[config.mk]
export PLATFORM = asap7
export DESIGN_NAME = gate_selftest
export DESIGN_NICKNAME = d
export VERILOG_FILES = /design/src/rtl/gate_selftest.sv
export SDC_FILE = /design/constraint.sdc
export NUM_CORES = 1
export LEC_CHECK = 0
export ABC_AREA = 1
export BUFFER_PORTS_ARGS = -buffer_cell BUFx2_ASAP7_75t_R
export CELL_PAD_IN_SITES_DETAIL_PLACEMENT = 2
export CELL_PAD_IN_SITES_GLOBAL_PLACEMENT = 2
export CORE_MARGIN = 1.5
export CORE_UTILIZATION = 35
export CORNER = TC
export CTS_CLUSTER_SIZE = 24
export DETAILED_ROUTE_END_ITERATION = 12
export MAX_ROUTING_LAYER = M5
export PLACE_DENSITY_LB_ADDON = 0.3
export SKIP_CTS_REPAIR_TIMING = 1
export SLEW_MARGIN = 10
export SYNTH_ARGS = -nofsm -noshare
export SYNTH_HDL_FRONTEND = slang
export SYNTH_SLANG_ARGS = --single-unit
[constraint.sdc]
# times in ps, capacitances in fF
create_clock -name clk_i -period 290 [get_ports clk_i]
set_input_delay 29 -clock clk_i [delete_from_list [all_inputs] [get_ports clk_i]]
set_output_delay 29 -clock clk_i [all_outputs]
set_load 5 [all_outputs]
[src/rtl/gate_selftest.sv]
// gate_selftest: exhaustive self-test sequencer for a 16-output combinational gate board.
//
// Drives every combination of the three gate inputs {C,B,A} in turn. After each change it waits
// SETTLE_CYCLES clocks, then compares the (double-synchronised) gate outputs against the ideal
// truth table for one cycle. Mismatches accumulate in a sticky per-gate mask.
//
// Ports
//   clk_i         single clock, rising edge
//   rst_i         synchronous, active-high reset
//   start_i       one-cycle request to begin a sweep (honoured only when idle or done)
//   loop_i        repeat sweeps back to back while high; sampled at the end of each sweep
//   vec_o         stimulus to the gates: bit0=A, bit1=B, bit2=C
//   result_i      gate outputs, asynchronous to clk_i
//   busy_o        sweep in progress
//   done_o        sweep finished; held until the next start or reset
//   pass_o        done_o and no gate ever mismatched
//   fail_mask_o   sticky per-gate mismatch flags
//   first_fail_o  {valid, vec} of the first mismatching vector
//   pass_cnt_o    completed error-free sweeps, saturating at 255

module gate_selftest #(
  parameter int unsigned SETTLE_CYCLES = 4
) (
  input  logic        clk_i,
  input  logic        rst_i,
  input  logic        start_i,
  input  logic        loop_i,
  output logic [2:0]  vec_o,
  input  logic [15:0] result_i,
  output logic        busy_o,
  output logic        done_o,
  output logic        pass_o,
  output logic [15:0] fail_mask_o,
  output logic [3:0]  first_fail_o,
  output logic [7:0]  pass_cnt_o
);

  // Counter runs SETTLE_CYCLES-1 down to 0, giving SETTLE_CYCLES settle cycles per vector.
  localparam logic [7:0] SettleLoad = 8'(SETTLE_CYCLES - 32'd1);

  typedef enum logic [1:0] {
    StIdle,
    StSettle,
    StCheck,
    StDone
  } state_e;

  state_e      state_q;
  logic [7:0]  settle_cnt_q;
  logic [2:0]  vec_q;
  logic        busy_q;
  logic        done_q;
  logic        pass_q;
  logic [15:0] fail_mask_q;
  logic [3:0]  first_fail_q;
  logic [7:0]  pass_cnt_q;
  // Set once any CHECK of the current sweep has mismatched; cleared at each sweep start/wrap.
  logic        sweep_err_q;

  // Two-flop synchroniser for the asynchronous gate outputs.
  logic [15:0] sync1_q;
  logic [15:0] sync2_q;

  logic [15:0] expected;
  logic [15:0] mismatch;
  logic [15:0] mask_next;
  logic        any_mismatch;
  logic        sweep_clean;

  // Ideal truth table of the gate board.
  function automatic logic [15:0] gate_expect(input logic [2:0] v);
    logic        a;
    logic        b;
    logic        c;
    logic [15:0] e;
    a = v[0];
    b = v[1];
    c = v[2];
    e[0]  = a;
    e[1]  = a;
    e[2]  = ~a;
    e[3]  = c ? b : a;
    e[4]  = a & b;
    e[5]  = a & b & c;
    e[6]  = ~(a & b);
    e[7]  = ~(a & b & c);
    e[8]  = a | b;
    e[9]  = a | b | c;
    e[10] = ~(a | b);
    e[11] = ~(a | b | c);
    e[12] = (a & b) | c;
    e[13] = (a | b) & c;
    e[14] = a ^ b;
    e[15] = a ^ b ^ c;
    return e;
  endfunction

  always_comb begin
    expected     = gate_expect(vec_q);
    mismatch     = sync2_q ^ expected;
    any_mismatch = (mismatch != 16'h0000);
    mask_next    = fail_mask_q | mismatch;
    // Only meaningful in the vec 7 CHECK: the whole sweep, including this cycle, was clean.
    sweep_clean  = ~sweep_err_q & ~any_mismatch;
  end

  always_ff @(posedge clk_i) begin
    if (rst_i) begin
      sync1_q <= 16'h0000;
      sync2_q <= 16'h0000;
    end else begin
      sync1_q <= result_i;
      sync2_q <= sync1_q;
    end
  end

  always_ff @(posedge clk_i) begin
    if (rst_i) begin
      state_q      <= StIdle;
      settle_cnt_q <= 8'd0;
      vec_q        <= 3'd0;
      busy_q       <= 1'b0;
      done_q       <= 1'b0;
      pass_q       <= 1'b0;
      fail_mask_q  <= 16'h0000;
      first_fail_q <= 4'h0;
      pass_cnt_q   <= 8'd0;
      sweep_err_q  <= 1'b0;
    end else begin
      case (state_q)
        StIdle, StDone: begin
          if (start_i) begin
            state_q      <= StSettle;
            settle_cnt_q <= SettleLoad;
            vec_q        <= 3'd0;
            busy_q       <= 1'b1;
            done_q       <= 1'b0;
            pass_q       <= 1'b0;
            fail_mask_q  <= 16'h0000;
            first_fail_q <= 4'h0;
            sweep_err_q  <= 1'b0;
          end
        end

        StSettle: begin
          if (settle_cnt_q == 8'd0) begin
            state_q <= StCheck;
          end else begin
            settle_cnt_q <= settle_cnt_q - 8'd1;
          end
        end

        StCheck: begin
          fail_mask_q <= mask_next;
          if (any_mismatch && !first_fail_q[3]) begin
            first_fail_q <= {1'b1, vec_q};
          end

          if (vec_q != 3'd7) begin
            vec_q        <= vec_q + 3'd1;
            settle_cnt_q <= SettleLoad;
            state_q      <= StSettle;
            sweep_err_q  <= sweep_err_q | any_mismatch;
          end else begin
            if (sweep_clean && (pass_cnt_q != 8'hFF)) begin
              pass_cnt_q <= pass_cnt_q + 8'd1;
            end
            sweep_err_q <= 1'b0;
            if (loop_i) begin
              // Mask and first-fail stay sticky across looped sweeps.
              vec_q        <= 3'd0;
              settle_cnt_q <= SettleLoad;
              state_q      <= StSettle;
            end else begin
              state_q <= StDone;
              busy_q  <= 1'b0;
              done_q  <= 1'b1;
              pass_q  <= (mask_next == 16'h0000);
            end
          end
        end

        default: begin
          state_q <= StIdle;
          busy_q  <= 1'b0;
          done_q  <= 1'b0;
          pass_q  <= 1'b0;
        end
      endcase
    end
  end

  assign vec_o        = vec_q;
  assign busy_o       = busy_q;
  assign done_o       = done_q;
  assign pass_o       = pass_q;
  assign fail_mask_o  = fail_mask_q;
  assign first_fail_o = first_fail_q;
  assign pass_cnt_o   = pass_cnt_q;

endmodule

After elaboration in Yosys (flattened, before gate mapping)
Index checks and enable logic that the tools add are counted.

operators by class
  add/sub/neg operators = 3
  eq/ne operators = 12
  multiplexer cells = 33
  bitwise logic cells = 20
  reductions and logical operators = 16

operator list
  cell                                               number
  two-way mux 8 bit                                  4
  one-hot mux 16 bit (2 select lines)                1
  one-hot mux 8 bit (3 select lines)                 1
  zero test 16 bit                                   1
  two-way mux 16 bit                                 1
  OR 16 bit                                          1
  nonzero test 16 bit                                1
  XOR 16 bit                                         1
  inequality test 2 bit (second input constant)      6
  AND reduction 3 bit                                4
  two-way mux 1 bit                                  10
  two-way mux 3 bit                                  3
  adder 8 x 1 -> 8 bit (second input constant)       1
  zero test 8 bit                                    1
  two-way mux 2 bit                                  4
  two-way mux 4 bit                                  2
  inequality test 8 bit (second input constant)      1
  NOT 1 bit                                          8
  one-hot mux 1 bit (2 select lines)                 4
  one-hot mux 4 bit (2 select lines)                 1
  subtractor 8 x 1 -> 8 bit (second input constant)  1
  inequality test 3 bit (second input constant)      2
  one-hot mux 2 bit (3 select lines)                 1
  one-hot mux 3 bit (2 select lines)                 1
  13 further kinds                                   23

word-level totals
  bits in registers = 77
  output and inout bits = 34
  word-level logic and storage cells = 96

Depth between registers and ports, before layout
Gate-level depths: netlist of run 1.

  depth after elaboration = 9
  depth in mapped cells = 12
  gate-level depth less buffers = 10

Worst setup path after synthesis of run 1
No wires, ideal clock.

  kind = register -> register
  start point = register state_q[0]
  end point = register settle_cnt_q[0]
  library setup time = 21.5 ps
  arrival = 273.0 ps
  data required time = 268.5 ps
  path slack = -4.5 ps
  cell stages (with the launch flop) = 12
  buffers on the path = 1
  path through = DFFHQNx1 > INVx1 > NOR2x2 > INVx2 > NOR2x1 > NAND2x1 > INVx1 > AOI21x1 > BUFx4f > INVx4 > OAI21x1 > AOI21x1

between the ends
  longest elaborated chain between the ends = 4
  elaborated cells on any way between the ends = 10
  classes of those cells = 6 x eq/ne; 1 x mux; 3 x reduce/logical

RTL lines
  element                                                 line  source
  from (decl)                                             48    state_e state_q;
  from (signal assigned)                                  119   state_q <= StIdle;
  from (signal assigned)                                  133   state_q <= StSettle;
  from (signal assigned)                                  147   state_q <= StCheck;
  equality test 2 bit or zero test 2 bit (tied branches)  130   case (state_q)
  OR reduction 2 bit                                      130
  inequality test 2 bit (no line)                         -
  AND reduction 3 bit (no line)                           -
  to (signal assigned)                                    134   settle_cnt_q <= SettleLoad;
  to (signal assigned)                                    149   settle_cnt_q <= settle_cnt_q - 8'd1;
  to (signal assigned)                                    161   settle_cnt_q <= SettleLoad;
  to (decl)                                               49    logic [7:0] settle_cnt_q;

Parallel ways exist; a longest one is shown, timed or not.
A chain may end at the register's enable or synchronous reset.

Final worst setup path of run 1
  start point = register vec_q[0] (netlist: vec_o[0])
  end point = register pass_cnt_q[0] (netlist: pass_cnt_o[0])

between the ends
  longest elaborated chain between the ends = 9
  elaborated cells on any way between the ends = 22
  classes of those cells = 1 x eq/ne; 1 x mux; 17 x bitwise; 3 x reduce/logical

RTL lines
  element                                                     line    source
  from (decl)                                                 50      logic [2:0] vec_q;
  from (signal assigned)                                      160     vec_q <= vec_q + 3'd1;
  bitwise AND 1 bit or OR 1 bit (tied branches) (2 in a row)  -
  NOT 1 bit, on equally long branches                         86, 90
  XOR 16 bit                                                  100     mismatch = sync2_q ^ expected;
  nonzero test 16 bit                                         101     any_mismatch = (mismatch != 16'h0000);
  NOT 1 bit                                                   104     sweep_clean = ~sweep_err_q & ~any_mismatch;
  bitwise AND 1 bit                                           104
  logical AND 1 bit                                           165     if (sweep_clean && (pass_cnt_q != 8'hFF)) begin
  AND reduction 3 bit (no line) *                             -
  to (signal assigned)                                        166     pass_cnt_q <= pass_cnt_q + 8'd1;
  to (decl)                                                   56      logic [7:0] pass_cnt_q;

Every way passes the cells marked *; elsewhere a longest branch is shown, timed or not.

==> results of run 1 <==
-- worst paths after layout --
check	from	endpoint	slack, ps	depth (start not counted)
hold reg to reg	sync1_q[8]	sync2_q[8]	45	1
hold / removal	rst_i	state_q[0]	7	3
setup reg to reg	vec_o[0]	pass_cnt_o[0]	-17	11
setup / recovery	vec_o[0]	pass_cnt_o[0]	-17	11
-- registers in the layout, indices dropped and copies added (netlist names) --
| name | count |
|---|---|
| busy_o | 1 |
| vec_o | 3 |
| done_o | 1 |
| fail_mask_o | 16 |
| pass_o | 1 |
| sweep_err_q | 1 |
| sync1_q | 16 |
| pass_cnt_o | 8 |
| state_q | 2 |
| sync2_q | 16 |
| first_fail_o | 4 |
| settle_cnt_q | 8 |
-- area by class of cell --
class	count	area share, %
multi-input cells	279	43.5
flip-flops and latches	77	30.5
repair buffers	131	14.4
inverters	72	4.70
well taps	94	3.73
clock inverters	6	1.59
clock buffers	10	1.53
-- kinds of logic (layout without fill, tap and decap cells) --
logic type      Yosys count  in the layout  share of synthesized area (%)
simple gates            165            165                           29.5
compound gates           79             79                           14.6
flops                    77             77                           37.7
xor+xnor                 35             35                           9.54
buf+inv                  88            219                           8.74
-- worst max-delay path, cell delays in order (launching register included) --
cell      delay (ps)
DFFHQNx1          67
BUFx6f            30
NAND2x1           23
XNOR2x2           45
NOR2x1            14
NAND2x1           11
NOR2x1            16
NAND2x2           13
NOR3x2            17
BUFx6f            26
NAND3x1           12
AOI21x1           13
-- placed cells by master (no fill, tap or decap) --
cell type,instances
NAND2x1,29
NAND3x1,20
CKINVDCx6p67,1
CKINVDCx5p33,1
NOR2x2,11
BUFx6f,6
AND3x1,9
AO32x1,2
XNOR2x1,2
OAI21x1,21
NAND2x2,6
AOI21x1,25
BUFx2,85
XNOR2x2,6
NAND3x2,2
INVx2,9
INVx3,3
OA21x2,7
INVx6,3
AO21x1,15
XOR2x2,24
AND2x2,32
BUFx4,9
BUFx3,38
BUFx10,1
INVx1,58
OR3x1,3
INVx8,1
AND4x1,2
DFFHQNx1,77
NOR3x1,1
XOR2x1,3
OR4x1,2
OA211x2,9
NOR3x2,1
INVx4,2
BUFx4f,2
NOR2x1,47
-- power by group through the flow --
stage | logic, mW | registers [mW] | clock network [mW]
floorplan | 0.189 | 0.360 | 0
global placement | 0.230 | 0.360 | 0
detailed placement | 0.234 | 0.360 | 0
CTS | 0.235 | 0.346 | 0.227
global route | 0.269 | 0.348 | 0.237
finish | 0.255 | 0.347 | 0.221
-- layer usage --
| layer | vias up | part of all wire [%] |
|---|---|---|
| M1 | 1625 | - |
| M2 | 2021 | 42 |
| M3 | 87 | 49 |
| M4 | 41 | 5.3 |
| M5 | 0 | 3.5 |
| M6 | 0 | 0 |
| M7 | - | 0 |
==> impl_metrics.csv, run 1 <==
group,metric,value,unit
status,status,"complete, but fails checks",
status,violations,"setup timing",
power_and_ir_drop,switchingPower,0.282,mW
critical_path,critical_path.endpoint_type,"flop",
synth,syn_avg_cell_area,0.134,sq um
synth,synth.ff_latch_count,77,
power_and_ir_drop,switching_share,34.2,%
synth,synth.top_cell.area_share,37.7,%
placement,dp.final_hpwl,959,um
synth,synth_top_area_cell,"DFFHQNx1",
clock_tree,h-tree-depth,3,
detailed_routing,drc,0,
timing,fmax,3260,MHz
finish,drive_gt1_share,45.0,%
timing,rsz0062_at_grt,"yes",
grt,gr-usage-m4,1.84,%
timing,maxSlewViolCount,0,
synth,synth_common_cells,"DFFHQNx1 (77), INVx1 (62), NOR2x1 (48)",
finish,finalNetCount,590,
timing,fin_worst_skew,4.70,ps
detailed_routing,wl_m4,64,um
detailed_routing,vias,3774,
synth,synth_nets,464,
power_and_ir_drop,power,0.823,mW
synth,async_reset_ff_share,0,%
timing,hold_viol,0,
clock_tree,clkSinkCount,77,
critical_path,crit_fanout,6,
synth,synth.area.top_cells,"DFFHQNx1 (38%), NOR2x1 (7.0%), XOR2x2 (6.5%)",
power_and_ir_drop,p_int,0.541,mW
floorplanning,io_pins,54,
timing,period_needed,307,ps
placement,globalplace.congestion,0.564,
power_and_ir_drop,p_leak,67.9,nW
synth,synthesis.area,59.6,sq um
clock_tree,clk_pin_slew_worst_paths,28,ps
grt,grt_util_m2,12.5,%
clock_tree,worstSkewPairLatency,67,ps
power_and_ir_drop,max-vdd-ir-drop,2730,uV
timing,tightestPinTransition,146,ps
placement,port_buffers,53,
critical_path,cp.arrival,357,ps
grt,grt_pass1_vias,3851,
timing,setup_violations,12,
floorplanning,fp-row-count,47,
synth,ys_seq_area_share,37.7,%
timing,max-slew-margin-rel,54.4,%
detailed_routing,wire_per_inst,1.81,um
job,drv_cap,0,
synth,synthFlopType,"DFFHQNx1",
synth,synth_cells,444,
floorplanning,core,165,sq um
timing,final.hold.worst_slack,6.62,ps
timing,finalSetupTns,-157,ps
grt,grt_pass1_wl,1910,um
critical_path,critPathKind,"reg2reg",
finish,multi_input_area,32.0,sq um
clock_tree,cts_tree,"done",
floorplanning,die_y,16.0,um
detailed_routing,m3WireLength,594,um
floorplanning,die-area,258,sq um
detailed_routing,m2_length,507,um
finish,n_antenna_cell,0,
clock_tree,clockBufferDepth,2,
timing,setup_slack,-16.8,ps
finish,fin_cells,669,
power_and_ir_drop,comb_power_share,31.0,%
clock_tree,cts_buffers,9,
finish,n_fill_cell,1051,
grt,gr-usage-all-layers,7.50,%
detailed_routing,vias_per_cell,5.64,
placement,placed_cell_area,67.5,sq um
critical_path,crit_required,341,ps
grt,use_m3,11.4,%
critical_path,cp-start-kind,"flop",
detailed_routing,first_pass_iters,3,
power_and_ir_drop,power.density,11200,nW/um^2
placement,place_inst,607,
detailed_routing,totalWireLength,1210,um
finish,area_delta_synth_final,23.4,%
timing,min_period_over_period,106,%
detailed_routing,first_iter_violations,65,
synth,yosysWarnings,1,
floorplanning,die_w,16.0,um
finish,finalCoreUtilization,44.5,%
power_and_ir_drop,power_frac_seq,42.1,%
min_path,min_path_type,"in2reg",
finish,regArea,22.5,sq um
grt,busiest_layer,"M2",
detailed_routing,ant_nets,0,
synth,synth.distinct_cells,33,
grt,grt_max_degree,36,
synth,synth_most_common_cell,"DFFHQNx1",
placement,pre_cts_slack,-13.4,ps
power_and_ir_drop,pwr-share-clk,26.8,%
finish,design_area,73.6,sq um
clock_tree,root_buffer,"BUFx4",
floorplanning,start_util,36.1,%
grt,grt_overflow,0,
No activity file was read; power rests on OpenSTA's default activity.
==> inputs of run 2 (changes only) <==
- CORE_UTILIZATION: 35 -> 29
==> run 2 against run 1 <==
Effect of this change: the run still ends with setup timing unresolved; maximum frequency down 0.84%; combinational power is 2% lower; wire length is 4.1% higher; sequential power is essentially flat; hold slack better by 2.5 ps; highest routed layer unchanged.
==> impl_metrics.csv, run 2 (synthesis gave the netlist of run 1 again) <==
group,metric,value,unit
finish,layout_common_cells,"BUFx2 (85), DFFHQNx1 (77), INVx1 (58), NOR2x1 (46), BUFx3 (39)",
detailed_routing,wire_per_inst,1.85,um
clock_tree,clkSinkCount,77,
clock_tree,cts_buffers,9,
timing,min_period_over_period,107,%
clock_tree,h-tree-depth,3,
floorplanning,die_w,17.3,um
timing,setup_slack,-19.4,ps
floorplanning,die_y,17.3,um
power_and_ir_drop,max-vdd-ir-drop,2880,uV
clock_tree,clk_pin_slew_worst_paths,32,ps
timing,maxSlewViolCount,0,
power_and_ir_drop,p_leak,70.3,nW
detailed_routing,vias,3797,
grt,gr-usage-all-layers,6.69,%
timing,fmax,3230,MHz
min_path,worstHoldStart,"rst_i",
critical_path,r2r_start,"vec_o[0]",
critical_path,crit_fanout,8,
critical_path,worst-path-buf-inv,3,
finish,area_delta_synth_final,26.8,%
detailed_routing,ant_nets,0,
timing,max-slew-margin-rel,70.6,%
critical_path,crit_required,342,ps
timing,finalSetupTns,-236,ps
timing,setup_violations,21,
floorplanning,core,201,sq um
detailed_routing,wl_m4,67,um
timing,tightestPinTransition,94.0,ps
grt,grt_pass1_vias,3839,
placement,placed_cell_area,68.5,sq um
timing,fin_worst_skew,5.72,ps
critical_path,cp-start-kind,"flop",
grt,grt_max_degree,20,
finish,n_antenna_cell,0,
floorplanning,start_util,29.7,%
critical_path,critical_path.top_delay_family,"simple AND/OR/NAND/NOR gates",
finish,finalNetCount,592,
detailed_routing,m2_length,544,um
critical_path,critical_path.endpoint_type,"flop",
finish,drive_gt1_share,45.9,%
grt,grt_pass1_wl,1940,um
placement,dp.final_hpwl,1010,um
critical_path,worst_path_max_delay_cell,"DFFHQNx1",
timing,rsz0062_at_grt,"yes",
job,drv_cap,0,
clock_tree,clockBufferDepth,2,
finish,design_area,75.6,sq um
floorplanning,die-area,300,sq um
detailed_routing,first_iter_violations,47,
placement,globalplace.congestion,0.570,
power_and_ir_drop,power.density,11200,nW/um^2
status,violations,"setup timing",
detailed_routing,totalWireLength,1260,um
clock_tree,cts_tree,"done",
detailed_routing,vias_per_cell,5.58,
critical_path,cp.arrival,361,ps
timing,hold_viol,0,
critical_path,max_stage_delay,62,ps
min_path,min_path_type,"in2reg",
detailed_routing,first_pass_iters,3,
critical_path,worstPathCellList,"BUFx6f -> NOR2x2 -> AO21x1 -> NAND2x1 -> INVx1 -> NOR2x1 -> NAND2x2 -> INVx2 -> NAND3x2 -> OAI21x1 -> AOI21x1",
status,status,"complete, but fails checks",
floorplanning,fp-row-count,52,
timing,period_needed,309,ps
clock_tree,worstSkewPairLatency,68,ps
detailed_routing,m3WireLength,604,um
floorplanning,io_pins,54,
clock_tree,root_buffer,"BUFx4",
critical_path,cp-startpoint,"vec_o[0]",
detailed_routing,drc,0,
critical_path,r2r_slack,-19,ps
finish,final_common_cell,"BUFx2",
grt,grt_overflow,0,
placement,port_buffers,53,
critical_path,critPathKind,"reg2reg",
[run 2: cell types whose count changed in the layout (fill, tap and decap cells not counted), moves of 2 or more]
cell          before  now
INVx6              3    1
BUFx4f             2    0
BUFx6f             6    8
CKINVDCx6p67       1    4
[run 2: worst min-delay path: stages]
cell and delay, ps:
BUFx2 18, BUFx3 31, NOR2x1 14
[run 2: final timing paths]
kind,to,cells after the start
worst min register to register,sync2_q[12],1
worst max register to register,pass_cnt_o[5],11
worst max-delay path,pass_cnt_o[5],11
worst min-delay path,sync2_q[12],3
[run 2: stage by stage]
stage	worst slack [ps]	utilization [%]	instances	hold WS [ps]	power [mW]
2_1_floorplan	0.207	-	444	36.0	0.549
6_report	-19.4	37.6	681	9.14	0.849
4_1_cts	-19.9	35.7	641	-25.0	0.846
5_1_grt	-33.7	37.6	681	5.93	0.881
3_3_place_gp	-11.6	34.1	625	49.6	0.594
3_5_place_dp	-15.5	34.1	625	49.7	0.598
[run 2: per-layer routing]
metal,global-route usage [%],vias up,share of wire [%]
M5,1.99,0,3.3
M4,1.78,38,5.3
M7,-,-,0
M1,-,1629,-
M6,-,0,0
M3,9.85,108,48
M2,11.5,2022,43
[run 2: report_power, final]
group / switching, mW / internal, mW / leakage (nW)
Sequential: 0.0110 / 0.335 / 17.2
Clock: 0.145 / 0.109 / 2.86
Combinational: 0.136 / 0.113 / 50.3
[run 2: area by class of cell]
type	count	area, sq um
Sequential cell	77	22.5
Tap cell	104	3.03
Clock buffer	10	1.36
Multi-Input combinational cell	279	32.4
Clock inverter	6	1.84
Fill cell	1169	125
Timing Repair Buffer	133	11.0
Inverter	72	3.46
==> inputs of run 3 (changes only) <==
- RECOVER_POWER: not set -> 25
- clock period: 290 -> 283 ps (I/O delays scaled with it)
==> run 3 against run 2 <==
Effect of this change: the flow still finishes with violations (setup timing); worst setup slack lost 3.2 ps; sequential share of layout area rose by 0.069 points; clock skew decreased by 0.96 ps; sequential power increased by 3%; global-route usage about the same; first-iteration DRC count decreased by 32%; count of clock-buffer cells in the layout unchanged; die area unchanged.
==> impl_metrics.csv, run 3 (synthesis gave the netlist of run 1 again) <==
group,metric,value,unit
timing,period_needed,306,ps
job,drv_cap,0,
critical_path,cp.arrival,356,ps
critical_path,critical_path.top_delay_family,"simple AND/OR/NAND/NOR gates",
finish,layout_common_cells,"BUFx2 (87), DFFHQNx1 (77), INVx1 (56), BUFx3 (52), NOR2x1 (48)",
critical_path,crit_required,334,ps
critical_path,worst_path_max_delay_cell,"DFFHQNx1",
floorplanning,die-area,300,sq um
timing,fmax,3270,MHz
timing,hold_viol,0,
finish,n_antenna_cell,0,
timing,fin_worst_skew,4.76,ps
floorplanning,die_y,17.3,um
floorplanning,io_pins,54,
detailed_routing,drc,0,
placement,pre_cts_slack,-20.5,ps
floorplanning,start_util,29.7,%
timing,tightestPinTransition,136,ps
placement,dp.final_hpwl,1010,um
clock_tree,clkSinkCount,77,
grt,grt_pass1_wl,1950,um
detailed_routing,totalWireLength,1230,um
clock_tree,worstSkewPairLatency,66,ps
critical_path,worstPathCellList,"BUFx6f -> NOR2x2 -> XNOR2x2 -> NAND2x1 -> NOR2x1 -> NAND2x2 -> NOR2x2 -> NAND3x2 -> OAI21x1 -> AOI21x1",
timing,max-slew-margin-rel,57.6,%
timing,setup_slack,-22.6,ps
clock_tree,root_buffer,"BUFx4",
finish,finalNetCount,607,
finish,n_fill_cell,1198,
placement,port_buffers,53,
timing,maxSlewViolCount,0,
grt,gr-usage-all-layers,6.67,%
clock_tree,clk_pin_slew_worst_paths,28,ps
finish,fin_cells,696,
detailed_routing,vias,3827,
timing,rsz0062_at_grt,"yes",
power_and_ir_drop,max-vdd-ir-drop,2720,uV
power_and_ir_drop,power.density,11200,nW/um^2
floorplanning,fp-row-count,52,
critical_path,critPathKind,"reg2reg",
timing,min_period_over_period,108,%
detailed_routing,first_iter_violations,32,
finish,area_delta_synth_final,26.5,%
critical_path,critical_path.endpoint_type,"flop",
critical_path,cp-start-kind,"flop",
grt,grt_max_degree,33,
detailed_routing,wire_per_inst,1.77,um
finish,finalCoreUtilization,37.5,%
finish,drive_gt1_share,47.0,%
detailed_routing,first_pass_iters,3,
finish,final_common_cell,"BUFx2",
placement,place_inst,641,
min_path,min_path_type,"in2reg",
floorplanning,die_w,17.3,um
timing,setup_violations,13,
detailed_routing,vias_per_cell,5.50,
status,status,"complete, but fails checks",
critical_path,max_stage_delay,64,ps
critical_path,crit_fanout,8,
placement,globalplace.congestion,0.578,
grt,grt_overflow,0,
power_and_ir_drop,p_leak,71.0,nW
clock_tree,cts_buffers,9,
critical_path,worst-path-buf-inv,1,
detailed_routing,ant_nets,0,
clock_tree,cts_tree,"done",
clock_tree,h-tree-depth,3,
clock_tree,clockBufferDepth,2,
floorplanning,core,201,sq um
status,violations,"setup timing",
critical_path,crit_path_frequent_cell,"NOR2x2",
grt,grt_pass1_vias,3883,
timing,finalSetupTns,-239,ps
## run 3: area by class of cell
class	count	area, sq um	area share [%]
Clock buffer	10	1.12	1.49
Clock inverter	6	1.14	1.51
Inverter	72	3.50	4.64
Multi-Input combinational cell	279	32.0	42.4
Sequential cell	77	22.5	29.8
Tap cell	104	3.03	4.02
Timing Repair Buffer	148	12.2	16.1
## run 3: worst paths after layout
| kind | start | endpoint | slack [ps] | cells after the start |
|---|---|---|---|---|
| min reg2reg | sync1_q[9] | sync2_q[9] | 45 | 1 |
| max | vec_o[0] | pass_cnt_o[4] | -23 | 10 |
| max reg2reg | vec_o[0] | pass_cnt_o[4] | -23 | 10 |
| min | result_i[15] | sync1_q[15] | 13 | 4 |
## run 3: per-layer routing
metal	up-vias	part of all wire, %	track usage (%)	wire [um]
M5	0	2.8	1.80	34
M6	0	0	-	0
M4	35	4.7	1.90	58
M2	2035	46	11.9	564
M1	1661	-	-	-
M3	96	47	9.51	576
M7	-	0	-	0
## run 3: power breakdown
part	leakage, nW	switching, mW	total, mW	internal (mW)
sequential	17.2	0.0116	0.355	0.344
combinational	51.5	0.140	0.265	0.125
clock	2.33	0.137	0.225	0.0885
total	71.0	0.289	0.846	0.557
## run 3: tightest hold or removal path: stages
cell and delay [ps]:
BUFx2 15, BUFx2 17, BUFx2 17, AND2x2 18
## run 3: per-stage QoR
step                      cell area (sq um)  hold WS [ps]  total power, mW
after floorplan                        59.7          35.3            0.564
after global placement                 70.0          49.5            0.621
after detailed placement               70.0          49.8            0.625
after CTS                              72.2         -25.8            0.844
after global routing                   75.4          5.83            0.878
final                                  75.4          12.6            0.846
